<file path="config.mk">
export PLATFORM = ihp-sg13g2
export DESIGN_NAME = cache_refill_ctrl
export DESIGN_NICKNAME = d
export VERILOG_FILES = /design/src/rtl/cache_pkg.sv /design/src/rtl/refill_buffer.sv /design/src/rtl/cache_refill_ctrl.sv
export SDC_FILE = /design/constraint.sdc
export NUM_CORES = 1
export LEC_CHECK = 0
export ABC_AREA = 1
export BUFFER_PORTS_ARGS = -buffer_cell sg13g2_buf_2
export CAP_MARGIN = 20
export CORE_UTILIZATION = 49
export CTS_CLUSTER_SIZE = 6
export DETAILED_ROUTE_END_ITERATION = 10
export PLACE_DENSITY = 0.8
export SETUP_SLACK_MARGIN = 0.02
export SKIP_LAST_GASP = 1
export SYNTH_ARGS = -nofsm -noshare
export SYNTH_HDL_FRONTEND = slang
export SYNTH_SLANG_ARGS = --single-unit
</file>
<file path="constraint.sdc">
create_clock -name clk -period 2.2 [get_ports clk]
set_input_delay 0.11 -clock clk [delete_from_list [all_inputs] [get_ports clk]]
set_output_delay 0.11 -clock clk [all_outputs]
set_load 0.01 [all_outputs]
</file>
<file path="src/rtl/cache_pkg.sv">
// Shared definitions for the 4-word-block spatial cache and its refill path.
package cache_pkg;

   typedef enum logic [1:0] {
      IDLE,
      FETCH,
      COMMIT
   } state_t;

   localparam int WORDS_PER_BLOCK   = 4;
   localparam int BLOCK_OFFSET_BITS = 4;
   localparam int WORD_BYTES        = 4;

endpackage

</file>
<file path="src/rtl/refill_buffer.sv">
// Four-word staging buffer for a block refill, written one beat at a time.
// The read view forwards a word being written this cycle so the last beat is visible at once.
module refill_buffer
   import cache_pkg::*;
#(
   parameter int DATA_WIDTH = 32
) (
   input  logic                  clk,
   input  logic                  rst,
   input  logic                  wr_en,
   input  logic [1:0]            wr_idx,
   input  logic [DATA_WIDTH-1:0] wr_data,
   output logic [DATA_WIDTH-1:0] rd_words [WORDS_PER_BLOCK]
);

   logic [DATA_WIDTH-1:0] words [WORDS_PER_BLOCK];

   // NOTE: this array is cleared on rst on purpose; stale words from an aborted refill must never surface.
   always_ff @(posedge clk) begin
      if (rst) begin
         for (int i = 0; i < WORDS_PER_BLOCK; i++) words[i] <= '0;
      end else if (wr_en) begin
         words[wr_idx] <= wr_data;
      end
   end

   // NOTE: every element is assigned on every pass, so no latch can be inferred here.
   always_comb begin
      for (int i = 0; i < WORDS_PER_BLOCK; i++) begin
         rd_words[i] = (wr_en && wr_idx == 2'(i)) ? wr_data : words[i];
      end
   end

endmodule

</file>
<file path="src/rtl/cache_refill_ctrl.sv">
// Miss handler: stalls the CPU, fetches the missed 4-word block one beat per
// memory handshake, then strobes the assembled block into the cache for one cycle.
module cache_refill_ctrl
   import cache_pkg::*;
#(
   parameter int ADDR_WIDTH = 32,
   parameter int DATA_WIDTH = 32
) (
   input  logic                  clk,
   input  logic                  rst,
   input  logic                  req_valid,
   input  logic [ADDR_WIDTH-1:0] req_addr,
   input  logic                  cache_hit,
   output logic                  stall,
   output logic                  mem_rd_en,
   output logic [ADDR_WIDTH-1:0] mem_addr,
   input  logic [DATA_WIDTH-1:0] mem_rdata,
   input  logic                  mem_rvalid,
   output logic                  fill_we,
   output logic [ADDR_WIDTH-1:0] fill_addr,
   output logic [DATA_WIDTH-1:0] fill_data0,
   output logic [DATA_WIDTH-1:0] fill_data1,
   output logic [DATA_WIDTH-1:0] fill_data2,
   output logic [DATA_WIDTH-1:0] fill_data3
);

   localparam logic [ADDR_WIDTH-1:0] OFFSET_MASK = ADDR_WIDTH'((1 << BLOCK_OFFSET_BITS) - 1);

   state_t                state;
   logic [1:0]            beat;
   logic [ADDR_WIDTH-1:0] base;
   logic [ADDR_WIDTH-1:0] miss_base;
   logic                  miss;
   logic                  capture;
   logic [DATA_WIDTH-1:0] block_words [WORDS_PER_BLOCK];

   assign miss      = req_valid & ~cache_hit;
   assign miss_base = req_addr & ~OFFSET_MASK;
   // Data arriving without an outstanding request is dropped here.
   assign capture   = (state == FETCH) & mem_rvalid;
   assign stall     = (state == IDLE) ? miss : 1'b1;

   refill_buffer #(
      .DATA_WIDTH(DATA_WIDTH)
   ) u_refill_buffer (
      .clk     (clk),
      .rst     (rst),
      .wr_en   (capture),
      .wr_idx  (beat),
      .wr_data (mem_rdata),
      .rd_words(block_words)
   );

   // NOTE: sequential state uses non-blocking assignments only, so every read sees pre-edge values.
   always_ff @(posedge clk) begin
      if (rst) begin
         state      <= IDLE;
         beat       <= '0;
         base       <= '0;
         mem_rd_en  <= 1'b0;
         mem_addr   <= '0;
         fill_we    <= 1'b0;
         fill_addr  <= '0;
         fill_data0 <= '0;
         fill_data1 <= '0;
         fill_data2 <= '0;
         fill_data3 <= '0;
      end else begin
         fill_we <= 1'b0;
         case (state)
            IDLE: begin
               if (miss) begin
                  base      <= miss_base;
                  mem_addr  <= miss_base;
                  beat      <= '0;
                  mem_rd_en <= 1'b1;
                  state     <= FETCH;
               end
            end
            FETCH: begin
               if (mem_rvalid) begin
                  if (beat == 2'd3) begin
                     // The final beat is forwarded by the buffer, so the block is complete now.
                     mem_rd_en  <= 1'b0;
                     fill_we    <= 1'b1;
                     fill_addr  <= base;
                     fill_data0 <= block_words[0];
                     fill_data1 <= block_words[1];
                     fill_data2 <= block_words[2];
                     fill_data3 <= block_words[3];
                     state      <= COMMIT;
                  end else begin
                     beat     <= beat + 2'd1;
                     mem_addr <= mem_addr + ADDR_WIDTH'(WORD_BYTES);
                  end
               end
            end
            COMMIT:  state <= IDLE;
            default: state <= IDLE;
         endcase
      end
   end

endmodule

</file>
==> results of run 1 <==
[cells in the final DEF, fill, tap and decap left out, types with 6 or more instances in the layout]
| master | count |
|---|---|
| tiehi | 316 |
| dfrbpq_1 | 313 |
| buf_2 | 266 |
| a21oi_1 | 235 |
| o21ai_1 | 228 |
| buf_1 | 203 |
| nor2_1 | 180 |
| inv_1 | 133 |
| nand2_1 | 115 |
| buf_16 | 56 |
| dlygate4sd3_1 | 54 |
| a21o_1 | 19 |
| nand3_1 | 18 |
| xnor2_1 | 11 |
| buf_8 | 11 |
| nand2b_1 | 7 |
| nor2b_1 | 6 |
| tielo | 6 |
[how the worst max path moves through the flow]
| stage | cells after the start | end | slack (ps) | startpoint |
|---|---|---|---|---|
| 3_5_place_dp | 16 | mem_addr[28] | -110 | mem_addr[2] |
| 2_1_floorplan | 14 | mem_addr[28] | -140 | mem_addr[3] |
| 3_3_place_gp | 16 | mem_addr[28] | -20 | mem_addr[3] |
| 5_1_grt | 18 | mem_addr[30] | -300 | mem_addr[2] |
| 4_1_cts | 16 | mem_addr[28] | -9 | mem_addr[4] |
| 6_report | 18 | mem_addr[28] | -80 | mem_addr[2] |
[per-stage QoR]
stage	TNS [ps]	setup WS (ps)	cells	power [mW]
4_1_cts	-21.56	-9.402	2215	14.45
3_3_place_gp	-58.25	-24.77	2027	8.562
6_report	-343.6	-82.05	2208	14.46
2_1_floorplan	-600.7	-136.4	1723	8.356
3_5_place_dp	-519.4	-110.3	2027	8.582
5_1_grt	-2331	-296.7	2208	14.78
[tightest hold or removal path, cell delays in order]
cell	delay [ps]
buf_2	60
nand2b_1	80
a21oi_1	70
[synth_stat cells]
cell	instances
nor3_2	5
dfrbpq_1	316
nand3_1	18
nor2_1	180
nor3_1	3
and2_1	1
o21ai_1	228
xor2_1	3
tielo	1
a21o_1	19
nand2_2	1
a221oi_1	5
nand2b_1	7
buf_4	1
buf_1	105
nand2_1	117
nor2b_1	6
a21oi_1	236
tiehi	1
nand4_1	5
xnor2_1	11
and3_1	1
inv_1	133
[logic make-up after synthesis]
family	Yosys count	share of synthesized area [%]
compound gates	488	18.57
xor+xnor	14	0.8344
buf+inv	239	6.161
flops	316	63.56
other cells	2	0.05960
simple gates	344	10.81
[sequential cells by signal (all words and copies together), names as in the netlist]
signal                 flops
state                      2
fill_data2                32
fill_data1                32
base                      28
fill_we                    1
fill_addr                 28
mem_addr                  30
fill_data0                32
fill_data3                32
u_refill_buffer.words     96
mem_rd_en                  1
beat                       2
[layout make-up]
class,instances,share of cell area [%]
Sequential cell,316,46.24
Timing Repair Buffer,520,14.27
Tie cell,322,6.977
Clock inverter,1,0.02167
Multi-Input combinational cell,846,22.01
Inverter,133,2.161
Clock buffer,70,8.326
[layer usage]
layer	vias to the layer above	global-route usage, %	wire, µm
Metal5	-	0	3
Metal4	2	0.5462	1663
Metal3	263	16.80	23910
Metal2	5275	27.72	31070
Metal1	6160	-	-
[timing repair]
action / CTS / global route
hold buffers: 51 / 3
gates resized for setup: 1 / 4
setup buffers: 66 / 19
endpoints found under the setup margin: 6 / 17
endpoints found under the hold margin: 53 / 3
pin swaps: 4 / 16
[power groups by stage]
stage	clock (mW)	sequential, mW	combinational (mW)
global route	6.09	7.99	0.704
floorplan	0	8.04	0.313
global placement	0	8.04	0.525
detailed placement	0	8.04	0.539
CTS	5.87	7.98	0.602
finish	5.85	7.98	0.632
==> flow_summary_export.csv, run 1 <==
group,metric,value,unit
outcome,status,"finished, violations left",
outcome,violations,"setup timing",
placement,dp_hpwl,41590,µm
pwr,p_sw,2.309,mW
grt,grt_pass1_wl,85770,µm
placement,port_buffers,253,
worst_hold_path,hold_depth,3,
setup_path,r2r_cells,18,
cts,cts-root-buf,"buf_8",
yosys,ys_seq_area_share,63.56,%
floorplanning,dieArea,66530,µm²
yosys,ys_seq_elements,316,
sta,hold_violations,0,
floorplanning,start_util,49.99,%
sta,period_minus_slack,2282,ps
drt,drt_iter0_markers,676,
pwr,intPower,12.15,mW
layout,syn2layout_area_growth,37.53,%
drt,routed_wl,56640,µm
floorplanning,die_w,257.9,µm
yosys,synth.cell_area,24350,µm²
sta,fmax,438.2,MHz
setup_path,rrSetupSlack,-80,ps
cts,cts.sinks,316,
pwr,combPwrFrac,4.4,%
sta,setup_viol,5,
floorplanning,taps,0,
yosys,yosysTopAreaCellShare,63.56,%
pwr,power-per-cell-area,431.8,nW/µm²
floorplanning,fp.dieH,257.9,µm
pwr,p_seq_share,55.2,%
pwr,leakage,1188,nW
layout,multiInputGateArea,7372,µm²
layout,antenna_cells,0,
yosys,ys_warn_count,1,
layout,nets,2270,
sta,clock_skew,6.497,ps
cts,tritoncts,"done",
drt,viasPerCell,5.299,
sta,slew_viol_final,0,
sta,rsz0062_at_grt,"true",
cts,htreeDepth,3,
setup_path,reg2reg_to,"mem_addr[28]",
setup_path,critPathTopFamily,"simple AND/OR/NAND/NOR gates",
setup_path,path_buf_inv,4,
pwr,ir_drop,11.74,mV
setup_path,cp.arrival,2480,ps
sta,worstMarginPinSlew,488.4,ps
drt,detail-route-antenna-nets,0,
cts,clock_path_buffers,3,
setup_path,cp_data_required_time,2400,ps
layout,finish.utilization,68.74,%
yosys,synth_top_cell_by_area,"dfrbpq_1",
layout,fillerInstances,2225,
sta,fin_ws,-82.05,ps
placement,gp_congestion,0.5420,
floorplanning,core_area,48720,µm²
setup_path,cp_slowest_cell,"dfrbpq_2",
drt,firstDrtPassIters,5,
floorplanning,pin_count,264,
grt,grt_start_max_net_pins,9,
cts,clk_latency,330,ps
drt,dr_total_vias,11700,
setup_path,cp_cell_sequence,"nand3_1, buf_1, nor3_2, nand4_1, buf_2, nor3_2, nand4_1, nor3_2, nand4_1, nor3_2, nand4_1, buf_2, nor3_2, buf_8, nand2_2, xnor2_1, o21ai_1, a21oi_1",
grt,grt_overflow,0,
setup_path,crit_top_cell,"nor3_2",
pwr,pwr-share-clk,40.4,%
sta,finalCritPeriodShare,103.7,%
floorplanning,rows,58,
setup_path,crit_fanout,8,
pwr,p_sw_share,15.97,%
yosys,yosysUniqueCellTypes,23,
cts,path_clk_slew,20,ps
setup_path,startpoint_type,"register",
drt,drc_errors,0,
yosys,synth_area_per_cell,17.36,µm²
setup_path,max_stage_delay,180,ps
worst_hold_path,hp-start,"mem_rvalid",
cts,cts_buffers,62,
setup_path,end_kind,"register",
layout,seq_area,15490,µm²
grt,grt_use_total,10.99,%
sta,fanout_violations,0,
layout,post-route-cell-area,33490,µm²
placement,place_area,29390,µm²
worst_hold_path,hp-class,"in -> reg",
layout,final_layout_size_suffix_gt1_share,15.67,%
grt,grt_pass1_vias,12110,
grt,antenna_found_initial,0,
sta,fin_hold_ws,33.35,ps
setup_path,crit_type,"reg -> reg",
sta,relSlewSlack,80.52,%
drt,wl_per_cell,25.65,µm
yosys,ys_top_cells_by_area,"dfrbpq_1 (64%), a21oi_1 (8.8%), o21ai_1 (8.5%), nor2_1 (5.4%), nand2_1 (3.5%)",
worst_hold_path,hold_end,"state[0]",
yosys,syn_inst,1403,
job,drv_cap,0,
setup_path,reg2reg_from,"mem_addr[2]",
Note: power is estimated with default switching activity, not from simulation.
==> run 2: changes to the inputs <==
CELL_PAD_IN_SITES_DETAIL_PLACEMENT = 0   (was not set)
CELL_PAD_IN_SITES_GLOBAL_PLACEMENT = 1   (was not set)
CORE_UTILIZATION = 40   (was 49)
MAX_ROUTING_LAYER = Metal4   (was not set)
PLACE_DENSITY = 0.81   (was 0.8)
==> run 2 against run 1 <==
  * The flow still finishes with violations (setup timing)
  * Die area rose by 19%
  * Critical path type unchanged
  * Via count shrank 5.3%
  * Register-to-register slack got worse by 30 ps
  * Critical path depth down 1
  * Cell count down 1.5%
  * Largest power group unchanged
  * Highest routed layer is now Metal4
  * First-iteration DRC count shrank 23%
  * Sequential share of layout area increased by 0.29 points
  * Non-clock buffer count is 39 lower
  * Global-route usage up 1.1 points
  * Design area decreased by 0.63%
  * Clock-buffer cell count rose by 6
  * Clock skew up 3.7 ps
==> flow_summary_export.csv, run 2 (synthesis gave the netlist of run 1 again) <==
group,metric,value,unit
outcome,status,"finished, violations left",
outcome,violations,"setup timing",
layout,final_common_cell,"tiehi",
setup_path,rrSetupSlack,-110,ps
setup_path,r2r_cells,17,
cts,cts_buffers,62,
sta,hold_violations,0,
placement,dp_hpwl,41860,µm
pwr,leakage,1853,nW
cts,path_clk_slew,20,ps
cts,clk_latency,340,ps
sta,setup-tns-final,-346.6,ps
layout,final_layout_size_suffix_gt1_share,15.68,%
cts,cts-root-buf,"buf_8",
sta,fin_hold_ws,20.46,ps
grt,grt_start_max_net_pins,9,
cts,clock_path_buffers,3,
grt,grt_use_total,12.09,%
layout,largest_reg_flops,96,
sta,relSlewSlack,86.75,%
pwr,ir_drop,7.330,mV
drt,firstDrtPassIters,4,
floorplanning,pin_count,264,
grt,antenna_found_initial,0,
setup_path,max_stage_delay,180,ps
cts,cts.sinks,316,
setup_path,cp_cell_sequence,"nand3_1, nor3_2, nand4_1, buf_2, nor3_2, nand4_1, buf_2, nor3_2, nand4_1, nor3_2, nand4_1, nor3_2, buf_8, nand2_2, xnor2_1, o21ai_1, a21oi_1",
sta,setup_viol,6,
sta,fanout_violations,0,
grt,grt_overflow,0,
sta,period_minus_slack,2315,ps
floorplanning,core_area,59570,µm²
setup_path,crit_type,"reg -> reg",
sta,worstMarginPinSlew,332.3,ps
setup_path,critPathTopFamily,"simple AND/OR/NAND/NOR gates",
floorplanning,dieArea,79380,µm²
layout,nets,2231,
sta,fmax,432.0,MHz
floorplanning,fp.dieH,281.8,µm
job,drv_cap,0,
layout,largest_register,"u_refill_buffer.words",
sta,rsz0062_at_grt,"true",
pwr,power-per-cell-area,435.9,nW/µm²
sta,slew_viol_final,0,
setup_path,cp_data_required_time,2410,ps
drt,drc_errors,0,
grt,grt_pass1_wl,82270,µm
setup_path,end_kind,"register",
layout,syn2layout_area_growth,36.66,%
floorplanning,die_w,281.8,µm
placement,port_buffers,253,
drt,detail-route-antenna-nets,0,
setup_path,crit_top_cell,"nor3_2",
sta,finalCritPeriodShare,105.2,%
drt,routed_wl,53640,µm
sta,fin_ws,-114.8,ps
floorplanning,taps,0,
drt,dr_total_vias,11080,
layout,antenna_cells,0,
worst_hold_path,hp-class,"in -> reg",
setup_path,crit_cells,17,
placement,pre_cts_ws,-204.6,ps
grt,grt_pass1_vias,11930,
cts,htreeDepth,3,
placement,gp_congestion,0.6731,
floorplanning,rows,64,
setup_path,cp_slowest_cell,"dfrbpq_2",
setup_path,path_buf_inv,3,
worst_hold_path,hold_depth,3,
sta,clock_skew,10.22,ps
floorplanning,start_util,40.88,%
setup_path,cp.arrival,2520,ps
cts,tritoncts,"done",
drt,wl_per_cell,24.66,µm
drt,viasPerCell,5.096,
setup_path,crit_fanout,8,
layout,final_cell_mix,"tiehi (316), dfrbpq_1 (313), buf_2 (261), a21oi_1 (236), o21ai_1 (228)",
drt,drt_iter0_markers,520,
setup_path,startpoint_type,"register",
-- run 2: tightest hold or removal path, stage by stage --
cell and delay, ps:
buf_2 70, o21ai_1 100, a21oi_1 40
-- run 2: metrics by stage --
step                util [%]  cells  total power, mW  area, µm²
floorplan                  -   1723            8.356      26680
global placement       49.34   2027            8.579      29390
detailed placement     49.34   2027            8.592      29390
CTS                    55.91   2179            14.55      33300
global route           55.87   2175            14.86      33280
finish                 55.87   2175            14.51      33280
-- run 2: what timing repair did --
action                     in CTS  in global routing
hold buffers                   58                  0
setup buffers                  18                  6
setup endpoints to repair       9                 15
hold endpoints to repair       60                  0
pin swaps                       3                  7
resized for setup               0                  2
-- run 2: final cells by class --
| class | count | area, µm² |
|---|---|---|
| Clock inverter | 1 | 7.258 |
| Tie cell | 322 | 2337 |
| Timing Repair Buffer | 481 | 4531 |
| Sequential cell | 316 | 15490 |
| Multi-Input combinational cell | 846 | 7366 |
| Fill cell | 3220 | 26290 |
| Clock buffer | 76 | 2832 |
| Inverter | 133 | 723.9 |
-- run 2: path summary, 6_finish.rpt --
path                        from              to
setup / recovery     mem_addr[2]    mem_addr[28]
hold / removal      req_addr[28]        base[28]
setup reg to reg     mem_addr[2]    mem_addr[28]
hold reg to reg   fill_data3[11]  fill_data3[11]
-- run 2: power by group --
part           switching [mW]  internal [mW]
logic                   0.399          0.226
clock network            1.88           4.02
registers              0.0442           7.94
total                    2.32           12.2
-- run 2: layer usage --
metal	wire length, µm	vias to the layer above	global-route usage, %	share of wire (%)
Metal3	24270	119	14.19	45
Metal2	28770	4873	21.47	54
Metal4	605	0	0.03775	1.1
Metal5	0	-	-	0
Metal1	-	6092	-	-
==> run 3: changes to the inputs <==
BUFFER_PORTS_ARGS = -buffer_cell sg13g2_buf_4   (was -buffer_cell sg13g2_buf_2)
CORE_UTILIZATION = 41   (was 40)
PLACE_DENSITY = 0.82   (was 0.81)
SETUP_SLACK_MARGIN = 0.5   (was 0.02)
SYNTH_HIERARCHICAL = 1   (was not set)
==> run 3 against run 2 <==
  * The run ends with fanout limit, setup timing unresolved
  * Sequential share of layout area fell by 5.8 points
  * First-iteration DRC count up 46%
  * Critical path depth unchanged
  * Clock-buffer cell count rose by 8
  * Via count increased by 37%
  * Flip-flop and latch count up 32
==> flow_summary_export.csv, run 3 <==
group,metric,value,unit
outcome,status,"finished, violations left",
outcome,violations,"fanout limit, setup timing",
sta,clock_skew,12.48,ps
yosys,yosysTopAreaCellShare,56.15,%
sta,rsz0062_at_grt,"true",
sta,fin_ws,-244.6,ps
layout,nets,2917,
sta,fanout_violations,1,
setup_path,crit_type,"reg -> reg",
grt,grt_use_total,12.86,%
drt,drt_iter0_markers,758,
floorplanning,die_w,307.1,µm
placement,dp_cells,2686,
drt,dr_total_vias,15160,
yosys,syn_inst,1991,
sta,period_minus_slack,2445,ps
layout,finalNonFillerCells,2855,
placement,port_buffers,253,
drt,firstDrtPassIters,5,
yosys,ys_warn_count,4,
floorplanning,fp.dieH,307.1,µm
floorplanning,rows,71,
floorplanning,dieArea,94330,µm²
pwr,pwr-share-clk,44.5,%
cts,clock_path_buffers,3,
yosys,ys_top_cells_by_count,"nand2_1 (426), dfrbpq_1 (348), o21ai_1 (345)",
sta,slew_viol_final,0,
drt,detail-route-antenna-nets,0,
yosys,synth.cell_area,30360,µm²
setup_path,cp.arrival,2720,ps
cts,cts.sinks,348,
yosys,ys_top_cells_by_area,"dfrbpq_1 (56%), o21ai_1 (10%), nand2_1 (10%), a21oi_1 (7.3%), inv_1 (4.2%)",
sta,setup_viol,12,
floorplanning,pin_count,264,
floorplanning,start_util,41.64,%
cts,tritoncts,"done",
sta,setup-tns-final,-1815,ps
sta,hold_violations,0,
layout,seq_area,17050,µm²
setup_path,end_kind,"register",
layout,final_cell_mix,"nand2_1 (423), tiehi (348), o21ai_1 (345), dfrbpq_1 (345), buf_4 (263)",
pwr,intPower,14.27,mW
setup_path,startpoint_type,"register",
drt,wl_per_cell,24.05,µm
pwr,p_seq_share,51.6,%
drt,routed_wl,68660,µm
grt,grt_pass1_vias,15570,
cts,path_clk_slew,20,ps
layout,antenna_cells,0,
yosys,yosysMostFrequentCell,"nand2_1",
pwr,p_sw_share,15.89,%
floorplanning,taps,0,
worst_hold_path,hp-class,"in -> reg",
cts,htreeDepth,4,
layout,syn2layout_area_growth,37.75,%
setup_path,rrSetupSlack,-240,ps
layout,largest_register,"u_refill_buffer/words",
pwr,leakage,2241,nW
job,drv_cap,0,
floorplanning,core_area,72910,µm²
layout,final_layout_size_suffix_gt1_share,14.50,%
yosys,ys_seq_elements,348,
placement,gp_congestion,0.7017,
yosys,yosysUniqueCellTypes,26,
drt,drc_errors,0,
sta,finalCritPeriodShare,111.1,%
layout,final_common_cell,"nand2_1",
pwr,combPwrFrac,3.9,%
pwr,p_sw,2.696,mW
sta,fmax,409.1,MHz
sta,worstMarginPinSlew,344.2,ps
grt,antenna_found_initial,0,
layout,fillerInstances,3893,
pwr,ir_drop,12.23,mV
setup_path,cp_data_required_time,2470,ps
cts,cts_buffers,75,
layout,multiInputGateArea,10640,µm²
yosys,ys_seq_area_share,56.15,%
grt,grt_overflow,0,
yosys,yosys_most_used_dff,"dfrbpq_1",
grt,grt_start_max_net_pins,17,
drt,viasPerCell,5.308,
grt,grt_pass1_wl,104900,µm
placement,dp_hpwl,53120,µm
layout,largest_reg_flops,128,
yosys,synth_top_cell_by_area,"dfrbpq_1",
cts,clk_latency,410,ps
yosys,synth_area_per_cell,15.25,µm²
sta,relSlewSlack,86.27,%
pwr,power-per-cell-area,405.6,nW/µm²
cts,cts-root-buf,"buf_8",
setup_path,crit_fanout,8,
## run 3: changes by cell type after synthesis, moves of 8 or more
cell      previous run  this run
nand2_1            117       426
nor2_1             180        43
o21ai_1            228       345
nand3_1             18       134
inv_1              133       235
dfrbpq_1           316       348
buf_2                0        21
buf_4                1        19
a21o_1              19         2
a21oi_1            236       244
## run 3: power by group through the flow
| stage | registers [mW] | clock network [mW] | logic, mW |
|---|---|---|---|
| 2_1_floorplan | 8.81 | 0 | 0.352 |
| 3_3_place_gp | 8.81 | 0 | 0.595 |
| 3_5_place_dp | 8.82 | 0 | 0.603 |
| 4_1_cts | 8.75 | 7.62 | 0.640 |
| 5_1_grt | 8.76 | 7.89 | 0.740 |
| 6_report | 8.76 | 7.55 | 0.662 |
## run 3: cell families (layout without fill, tap and decap cells)
kind of cell | after synthesis | after routing | share of synthesized area (%)
AO/OA/AOI/OAI | 594 | 594 | 17.82
XOR/XNOR | 13 | 13 | 0.6215
buffers and inverters | 396 | 909 | 8.909
flip-flops | 348 | 348 | 56.15
other | 3 | 354 | 0.07171
AND/OR/NAND/NOR | 637 | 637 | 16.43
## run 3: metrics by stage
step                worst slack [ps]  power, mW  cell area (µm²)  utilization (%)  hold WS (ps)
global placement              -67.96      9.409            37080            50.85         277.3
floorplan                     -152.8      9.163            32920                -         221.9
detailed placement            -166.8      9.420            37080            50.85         282.3
finish                        -244.6      16.97            41830            57.36         65.99
CTS                            6.551      17.01            41470            56.87         26.89
global route                  -366.0      17.40            41830            57.36         70.33
## run 3: repair_timing
item	in CTS	in global routing
endpoints found under the setup margin	118	216
resized for setup	7	39
hold buffers	29	0
hold endpoints to repair	43	0
pin swaps	4	18
setup buffers	28	28
## run 3: worst paths after layout
path / startpoint / to / cells past startpoint
min: mem_rdata[3] / u_refill_buffer/words[0][3] / 5
min reg2reg: fill_addr[16] / fill_addr[16] / 2
max reg2reg: mem_addr[2] / mem_addr[30] / 17
max: mem_addr[2] / mem_addr[30] / 17
## run 3: final cells by class
type | instances | share of cell area (%)
multi-input cells | 1244 | 25.43
flip-flops and latches | 348 | 40.77
repair buffers | 586 | 15.74
clock buffers | 84 | 8.784
inverters | 239 | 3.132
tie cells | 354 | 6.143
## run 3: critical path: stages, from the launching register on
cell and delay [ps]:
dfrbpq_2 180, nand3_1 140, nor3_2 160, nand4_1 200, nor3_2 140, nand4_1 150
buf_1 110, nor3_2 90, nand4_1 180, nor3_2 150, nand4_1 120, buf_2 110
nor3_2 130, buf_8 120, a21oi_1 70, o21ai_1 120, nand2_1 90, a21oi_2 60
## run 3: metal layers
metal / global-route usage, % / vias to the layer above / routed length (µm)
Metal1: - / 8113 / -
Metal2: 22.50 / 6794 / 36250
Metal3: 15.39 / 248 / 31060
Metal5: - / - / 0
Metal4: 0.04954 / 0 / 1346
